===== config.mk =====
export PLATFORM = asap7
export DESIGN_NAME = cbus_arbiter
export DESIGN_NICKNAME = d
export VERILOG_FILES = /design/src/rtl/cbus_arbiter.sv
export SDC_FILE = /design/constraint.sdc
export NUM_CORES = 1
export LEC_CHECK = 0
export BUFFER_PORTS_ARGS = -buffer_cell BUFx2_ASAP7_75t_R
export CAP_MARGIN = 20
export CORE_AREA = 1 1 11.3 11.5
export CORNER = BC
export CTS_CLUSTER_SIZE = 25
export DETAILED_ROUTE_END_ITERATION = 6
export DIE_AREA = 0 0 12.3 12.5
export GPL_ROUTABILITY_DRIVEN = 1
export GPL_TIMING_DRIVEN = 0
export PLACE_DENSITY = 0.77
export SYNTH_ARGS = -nofsm -noshare
export SYNTH_HDL_FRONTEND = slang
export SYNTH_SLANG_ARGS = --single-unit

===== constraint.sdc =====
# times in ps, capacitances in fF
create_clock -name clk -period 165 [get_ports clk]
set_input_delay 16.5 -clock clk [delete_from_list [all_inputs] [get_ports clk]]
set_output_delay 16.5 -clock clk [all_outputs]
set_load 0.5 [all_outputs]

===== src/rtl/cbus_arbiter.sv =====
// cbus_arbiter: shares one cbus port among NUM_REQ requesters (e.g. I-side and
// D-side mmu) in front of the memory interconnect. A grant is held until the
// downstream response beat carrying `last` is accepted, then the bus idles
// for one cycle before the next grant.
// Optional feature macro: CBUS_ARB_RR_EN
//   defined   -> round-robin arbitration starting at rr_ptr
//   undefined -> fixed priority, lowest valid index wins
package cbus_pkg;

  typedef struct packed {
    logic        valid;
    logic        is_write;
    logic [2:0]  size;
    logic [31:0] addr;
    logic [3:0]  strobe;
    logic [31:0] data;
    logic [7:0]  len;
    logic [1:0]  burst;
  } cbus_req_t;

  typedef struct packed {
    logic        ready;
    logic        last;
    logic [31:0] data;
    logic        err;
  } cbus_resp_t;

endpackage

module cbus_arbiter
  import cbus_pkg::*;
#(
  parameter int unsigned NUM_REQ = 2,
  parameter int unsigned IDX_W   = $clog2(NUM_REQ)
) (
  input  logic                     clk,
  input  logic                     rst,
  input  cbus_req_t  [NUM_REQ-1:0] ireq,
  output cbus_resp_t [NUM_REQ-1:0] iresp,
  output cbus_req_t                oreq,
  input  cbus_resp_t               oresp,
  output logic                     busy,
  output logic [IDX_W-1:0]         grant_idx
);

  typedef enum logic {
    IDLE  = 1'b0,
    GRANT = 1'b1
  } state_t;

  state_t           state_q, state_d;
  logic [IDX_W-1:0] grant_q, grant_d;
  logic [IDX_W-1:0] winner;
  logic             any_valid;

`ifdef CBUS_ARB_RR_EN
  logic [IDX_W-1:0] rr_ptr_q;
  logic             rr_advance;

  // Pick the first valid requester scanning upward from rr_ptr, wrapping.
  always_comb begin
    int unsigned      cand;
    logic [IDX_W-1:0] idx;
    cand      = '0;
    idx       = '0;
    winner    = '0;
    any_valid = 1'b0;
    for (int unsigned k = 0; k < NUM_REQ; k++) begin
      cand = (32'(rr_ptr_q) + k) % NUM_REQ;
      idx  = IDX_W'(cand);
      if (!any_valid && ireq[idx].valid) begin
        winner    = idx;
        any_valid = 1'b1;
      end
    end
  end

  assign rr_advance = (state_q == GRANT) && oresp.ready && oresp.last;

  // Advance the round-robin pointer past the holder when its grant completes.
  always_ff @(posedge clk) begin
    if (rst) begin
      rr_ptr_q <= '0;
    end else if (rr_advance) begin
      rr_ptr_q <= (grant_q == IDX_W'(NUM_REQ - 1)) ? '0 : grant_q + 1'b1;
    end
  end
`else
  // Fixed priority: the lowest valid index wins.
  always_comb begin
    winner    = '0;
    any_valid = 1'b0;
    for (int unsigned k = 0; k < NUM_REQ; k++) begin
      if (!any_valid && ireq[IDX_W'(k)].valid) begin
        winner    = IDX_W'(k);
        any_valid = 1'b1;
      end
    end
  end
`endif

  // Next-state: arbitrate only in IDLE; release only on an accepted last beat.
  always_comb begin
    state_d = state_q;
    grant_d = grant_q;
    case (state_q)
      IDLE: begin
        if (any_valid) begin
          state_d = GRANT;
          grant_d = winner;
        end
      end
      GRANT: begin
        if (oresp.ready && oresp.last) begin
          state_d = IDLE;
        end
      end
      default: state_d = IDLE;
    endcase
  end

  // State and grant-holder registers.
  always_ff @(posedge clk) begin
    if (rst) begin
      state_q <= IDLE;
      grant_q <= '0;
    end else begin
      state_q <= state_d;
      grant_q <= grant_d;
    end
  end

  // Routing: pass the holder's request down and the response back to it only.
  always_comb begin
    oreq  = '0;
    iresp = '0;
    if (state_q == GRANT) begin
      oreq           = ireq[grant_q];
      iresp[grant_q] = oresp;
    end
  end

  assign busy      = (state_q == GRANT);
  assign grant_idx = grant_q;

endmodule


==> results.json, run 1 <==
{
  "ys_types": 14,
  "clk_pin_slew_ps": 5,
  "area_growth_pct": 90.8,
  "clock_skew_ps": 0.519,
  "yosysSeqAreaShare_pct": 1.77,
  "synth_warnings": 1,
  "reg2reg_from": "grant_idx",
  "critPathCaptureType": "output pin",
  "nets": 939,
  "synth_seq_cells": 2,
  "pin_count": 358,
  "final_common_cell": "BUFx2",
  "hold_viol_final": 0,
  "rr_worst_depth": 3,
  "portBuffers": 357,
  "path_buf_inv": 3,
  "rows": 38,
  "ant_nets": 0,
  "clk_latency_ps": 25,
  "min_period_ps": 188,
  "required_ps": 149,
  "cts_num_sinks": 2,
  "final_cell_area_um2": 62.7,
  "cp-start-kind": "flip-flop",
  "die_h_um": 12.5,
  "cts_root_buf": "BUFx2",
  "total_power_mw": 0.615,
  "syn-cell-area_um2": 32.9,
  "gp_congestion": 0.653,
  "r2r_slack_ps": 45,
  "fin_util_pct": 59.6,
  "avgSynthCellArea_um2": 0.0891,
  "path_delay_family": "buffers and inverters",
  "cts_buffers": 3,
  "drv_slew": 0,
  "core_um2": 105,
  "tns_ps": -2519,
  "drv_cap": 0,
  "layout_common_cells": "BUFx2 (367), AND2x2 (196), AO21x1 (83), AND3x1 (35), BUFx3 (15)",
  "relSlewSlack_pct": 90.6,
  "initial_core_util_pct": 31.2,
  "remaining_drc_errors": 0,
  "m4_length_um": 352,
  "hold_path_end": "grant_idx",
  "dp_worst_setup_slack_ps": -2.36,
  "cp_max_fo": 10,
  "hold_path_depth": 3,
  "viasPerCell": 5.77,
  "worst_slack_ps": -23.0,
  "critical_path.most_common_cell": "AND2x2",
  "grt_setup_unrepaired": "true",
  "r2r_end": "grant_idx",
  "wire_per_inst_um": 1.95,
  "firstDrtPassIters": 4,
  "critPathMaxStageDelay_ps": 50,
  "top_layer_used": "M5",
  "p_leak_nw": 48.3,
  "max_freq_mhz": 5320,
  "netlist_instances": 369,
  "grt_pass1_vias": 4867,
  "grt_pass1_wl_um": 2330,
  "nFillCells": 618,
  "diodes": 0,
  "cts_tree": "built",
  "route.m3.wl_um": 621,
  "vias": 4674,
  "grt_max_degree": 11,
  "critPathSlowestCell": "DFFHQNx2",
  "min_from": "rst",
  "drt_wl_total_um": 1580,
  "worst_pin_slew_ps": 30.2,
  "placed_area_um2": 61.1,
  "grt-ovfl-total": 0,
  "dieArea_um2": 154,
  "p_per_area_mw_per_mm2": 9810,
  "hold_path.class": "in -> reg",
  "path_class": "reg -> out",
  "fin_crit_sh_pct": 114,
  "htreeDepth": 1,
  "grt_util_all_layers_pct": 11.7,
  "report.final.setup_viol": 147,
  "dr.first_iter.drc_count": 68,
  "syn_nets": 572,
  "violations": "negative setup slack",
  "critical_path_arrival_ps": 172,
  "die_w_um": 12.3,
  "peakVddDrop_mv": 3.24,
  "m2Wirelength_um": 454,
  "crit_chain": "BUFx4f > BUFx6f > AND2x2 > AO21x1 > AND2x2 > BUFx2",
  "dp_hpwl_um": 1420,
  "status": "complete, but fails checks",
  "clock_path_buffers": 2,
  "drive_gt1_share_pct": 83.0
}
## cell type report
cell class	count	area, um^2	share of cell area [%]
Buffer	38	3.99	6.37
Clock buffer	3	0.219	0.349
Inverter	4	0.190	0.302
Multi-Input combinational cell	325	28.9	46.0
Sequential cell	2	0.612	0.977
Tap cell	76	2.22	3.53
Timing Repair Buffer	362	26.6	42.4
## repair_timing
action | 4_1_cts | 5_1_grt
cloned | 1 | 1
setup buffers | 1 | 2
hold buffers | 0 | 0
setup endpoints to repair | 154 | 148
resized for setup | 18 | 15
hold endpoints to repair | 0 | 0
pin swaps | 1 | 5
## state kept, by name, indices dropped and copies added, names as in the netlist
name	cells
busy	1
grant_idx	1
## cells in the mapped netlist
library cell / count / area share [%]
AND2x2: 201 / 54
AND3x1: 35 / 9.3
AO21x1: 83 / 22
AO221x1: 1 / 0.44
BUFx2: 15 / 3.3
BUFx3: 15 / 4.0
BUFx6f: 8 / 3.5
DFFHQNx1: 2 / 1.8
INVx1: 3 / 0.40
INVx2: 1 / 0.18
NAND2x1: 2 / 0.53
NOR2x1: 1 / 0.27
OA211x2: 1 / 0.35
OR3x1: 1 / 0.27
## per-stage QoR
| step | hold slack, ps | instances |
|---|---|---|
| global route | 13.0 | 810 |
| global placement | 36.2 | 802 |
| CTS | 12.4 | 807 |
| finish | 12.3 | 810 |
| detailed placement | 36.7 | 802 |
| floorplan | 22.5 | 369 |
## logic make-up (layout without fill, tap and decap cells)
kind of cell	Yosys count	in the layout	synth area share [%]
simple gates	240	240	63.9
flops	2	2	1.77
compound gates	85	85	22.9
buf+inv	42	407	11.4
## layer usage
layer / global-route usage (%) / vias to the layer above
M6: 0 / 0
M5: 5.61 / 0
M2: 20.4 / 2121
M3: 22.1 / 471
M4: 9.82 / 163
M1: - / 1919
M7: 0 / -
## power by group
group | leakage (nW) | internal (mW) | total [mW] | switching (mW)
Combinational | 47.7 | 0.366 | 0.558 | 0.192
Sequential | 0.395 | 0.0205 | 0.0223 | 0.00175
Clock | 0.130 | 0.0237 | 0.0348 | 0.0111
## worst min-delay path, cell delays in order
cell and delay [ps]:
BUFx2 11, AO221x1 13, INVx1 5
## how the worst max path moves through the flow
stage               startpoint   endpoint  cells past startpoint
CTS                  grant_idx   oreq[79]                      6
detailed placement   grant_idx  iresp[58]                      5
global route         grant_idx   oreq[60]                      6
floorplan            grant_idx  iresp[35]                      4
global placement     grant_idx  iresp[63]                      5
finish               grant_idx   oreq[62]                      6
Power figures use the tool's default switching activity.
==> run 2: changes to the inputs <==
ABC_AREA = 1   (was not set)
==> results.json, run 2 <==
{
  "status": "complete, but fails checks",
  "violations": "negative setup slack",
  "grt_max_degree": 11,
  "switching_share_pct": 41.0,
  "hold_path_end": "busy",
  "htreeDepth": 1,
  "worst_slack_ps": -18.5,
  "rr_worst_depth": 5,
  "synth_seq_cells": 2,
  "cp_max_fo": 10,
  "firstDrtPassIters": 3,
  "yosysSeqAreaShare_pct": 1.77,
  "critPathSlowestCell": "DFFHQNx1",
  "hold_path.class": "in -> reg",
  "cts_root_buf": "BUFx2",
  "portBuffers": 357,
  "p_leak_nw": 47.7,
  "cts_buffers": 3,
  "vias": 4613,
  "p_int_mw": 0.331,
  "hold_path_depth": 3,
  "grt-ovfl-total": 0,
  "path_delay_family": "buffers and inverters",
  "worst_hold_slack_ps": 11.7,
  "dr.first_iter.drc_count": 24,
  "min_period_ps": 184,
  "clk_pin_slew_ps": 5,
  "syn-cell-area_um2": 32.9,
  "initial_core_util_pct": 31.2,
  "synth_warnings": 1,
  "critical_path_arrival_ps": 167,
  "critPathMaxStageDelay_ps": 37,
  "r2r_slack_ps": 39,
  "crit_chain": "BUFx6f > INVx5 > NAND2x2 > BUFx6f > BUFx6f > OAI21x1 > BUFx2",
  "pin_count": 358,
  "rows": 38,
  "synthMostInstantiatedCell": "INVx1",
  "synth_top_area_share_pct": 29.8,
  "seqPwrFrac_pct": 4.0,
  "hold_viol_final": 0,
  "viasPerCell": 5.68,
  "netlist_instances": 362,
  "layout_common_cells": "BUFx2 (340), INVx1 (86), OAI21x1 (84), NAND2x1 (82), AND3x1 (35)",
  "clock_path_buffers": 2,
  "clock_power_share_pct": 6.0,
  "dieArea_um2": 154,
  "syn_nets": 565,
  "remaining_drc_errors": 0,
  "clock_skew_ps": 0.488,
  "total_power_mw": 0.561,
  "die_w_um": 12.3,
  "yosys-top-cells-count": "INVx1 (86), NAND2x1 (84), OAI21x1 (84), AND3x1 (35), AND2x4 (20)",
  "drv_slew": 0,
  "report.final.setup_viol": 148,
  "drt_wl_total_um": 1520,
  "synth_area_leaders": "OAI21x1 (30%), NAND2x1 (22%), INVx1 (11%), AND3x1 (9.3%), AND2x4 (8.9%)",
  "drive_gt1_share_pct": 60.2,
  "grt_util_all_layers_pct": 11.3,
  "p_per_area_mw_per_mm2": 8560,
  "worst_pin_slew_ps": 41.4,
  "drv_cap": 0,
  "dp_hpwl_um": 1360,
  "fin_crit_sh_pct": 111,
  "cp-start-kind": "flip-flop",
  "ys.flop_type": "DFFHQNx1",
  "cts_num_sinks": 2,
  "grt_setup_unrepaired": "true",
  "max_freq_mhz": 5450,
  "clk_latency_ps": 24,
  "final_common_cell": "BUFx2",
  "diodes": 0,
  "min_from": "rst",
  "p_sw_mw": 0.230,
  "reg2reg_from": "grant_idx",
  "p_comb_share_pct": 90.0,
  "grt_pass1_vias": 4894,
  "synth_area_leader_cell": "OAI21x1",
  "area_growth_pct": 99.4,
  "peakVddDrop_mv": 3.30,
  "die_h_um": 12.5,
  "grt_pass1_wl_um": 2260,
  "ys_async_sr_fraction_pct": 0,
  "r2r_end": "grant_idx",
  "nets": 941,
  "core_um2": 105,
  "critPathCaptureType": "output pin",
  "wire_per_inst_um": 1.87,
  "avgSynthCellArea_um2": 0.0908,
  "path_buf_inv": 5,
  "relSlewSlack_pct": 87.1,
  "cts_tree": "built",
  "ant_nets": 0,
  "path_class": "reg -> out",
  "ys_types": 16,
  "critical_path.most_common_cell": "BUFx6f",
  "required_ps": 149,
  "dp_worst_setup_slack_ps": -4.55,
  "gp_congestion": 0.581
}
-- run 2: power groups by stage --
stage	sequential [mW]	combinational, mW	clock (mW)
2_1_floorplan	0.0219	0.212	0
6_report	0.0224	0.505	0.0334
3_3_place_gp	0.0219	0.455	0
5_1_grt	0.0225	0.528	0.0361
4_1_cts	0.0224	0.494	0.0338
3_5_place_dp	0.0219	0.460	0
-- run 2: worst max path at each step --
stage | cells past startpoint | from | to | slack (ps)
3_5_place_dp | 6 | grant_idx | oreq[56] | -5
4_1_cts | 7 | busy | oreq[40] | -18
2_1_floorplan | 5 | grant_idx | oreq[52] | 22
6_report | 7 | busy | oreq[40] | -19
5_1_grt | 7 | busy | oreq[77] | -25
3_3_place_gp | 6 | grant_idx | oreq[52] | -3
-- run 2: final cells by class --
type	count	area [um^2]
inverters	87	3.86
plain buffers	29	4.58
well taps	76	2.22
multi-input cells	245	25.7
clock buffers	3	0.219
flip-flops and latches	2	0.598
repair buffers	370	28.4
fillers	569	39.7
-- run 2: what timing repair did --
item,4_1_cts,5_1_grt
hold buffers,1,0
pin swaps,6,4
endpoints found under the hold margin,1,0
setup buffers,6,1
resized for setup,58,30
gates cloned,5,1
endpoints found under the setup margin,148,148
-- run 2: per-stage QoR --
stage,instance area [um^2],TNS (ps),cells,util (%)
after global routing,65.6,-2914,812,62.3
after detailed placement,61.1,-68.8,795,58.1
after floorplan,32.9,0,362,-
after CTS,64.1,-1938,810,60.9
final,65.6,-1930,812,62.3
after global placement,61.1,-23.3,795,58.1
-- run 2: cell families (layout without fill, tap and decap cells) --
group / count (synthesis) / after routing / synth area share (%)
buffers and inverters: 116 / 489 / 21.8
AOI/OAI and AO/OA: 88 / 88 / 31.2
DFF: 2 / 2 / 1.77
and+or+nand+nor: 156 / 157 / 45.2
-- run 2: routing by layer --
| metal | vias up | routed length (um) | track usage, % | part of all wire [%] |
|---|---|---|---|---|
| M5 | 0 | 203 | 6.91 | 13 |
| M1 | 1842 | - | - | - |
| M3 | 440 | 628 | 21.4 | 41 |
| M2 | 2115 | 435 | 19.9 | 29 |
| M6 | 0 | 0 | 0 | 0 |
| M7 | - | 0 | 0 | 0 |
| M4 | 216 | 254 | 7.57 | 17 |
-- run 2: worst reg2reg max path: cells and delay by family (launching register included) --
kind | cells | stage delay (ps)
buf+inv | 3 | 50
simple gates | 1 | 8
compound gates | 1 | 9
flops | 1 | 49
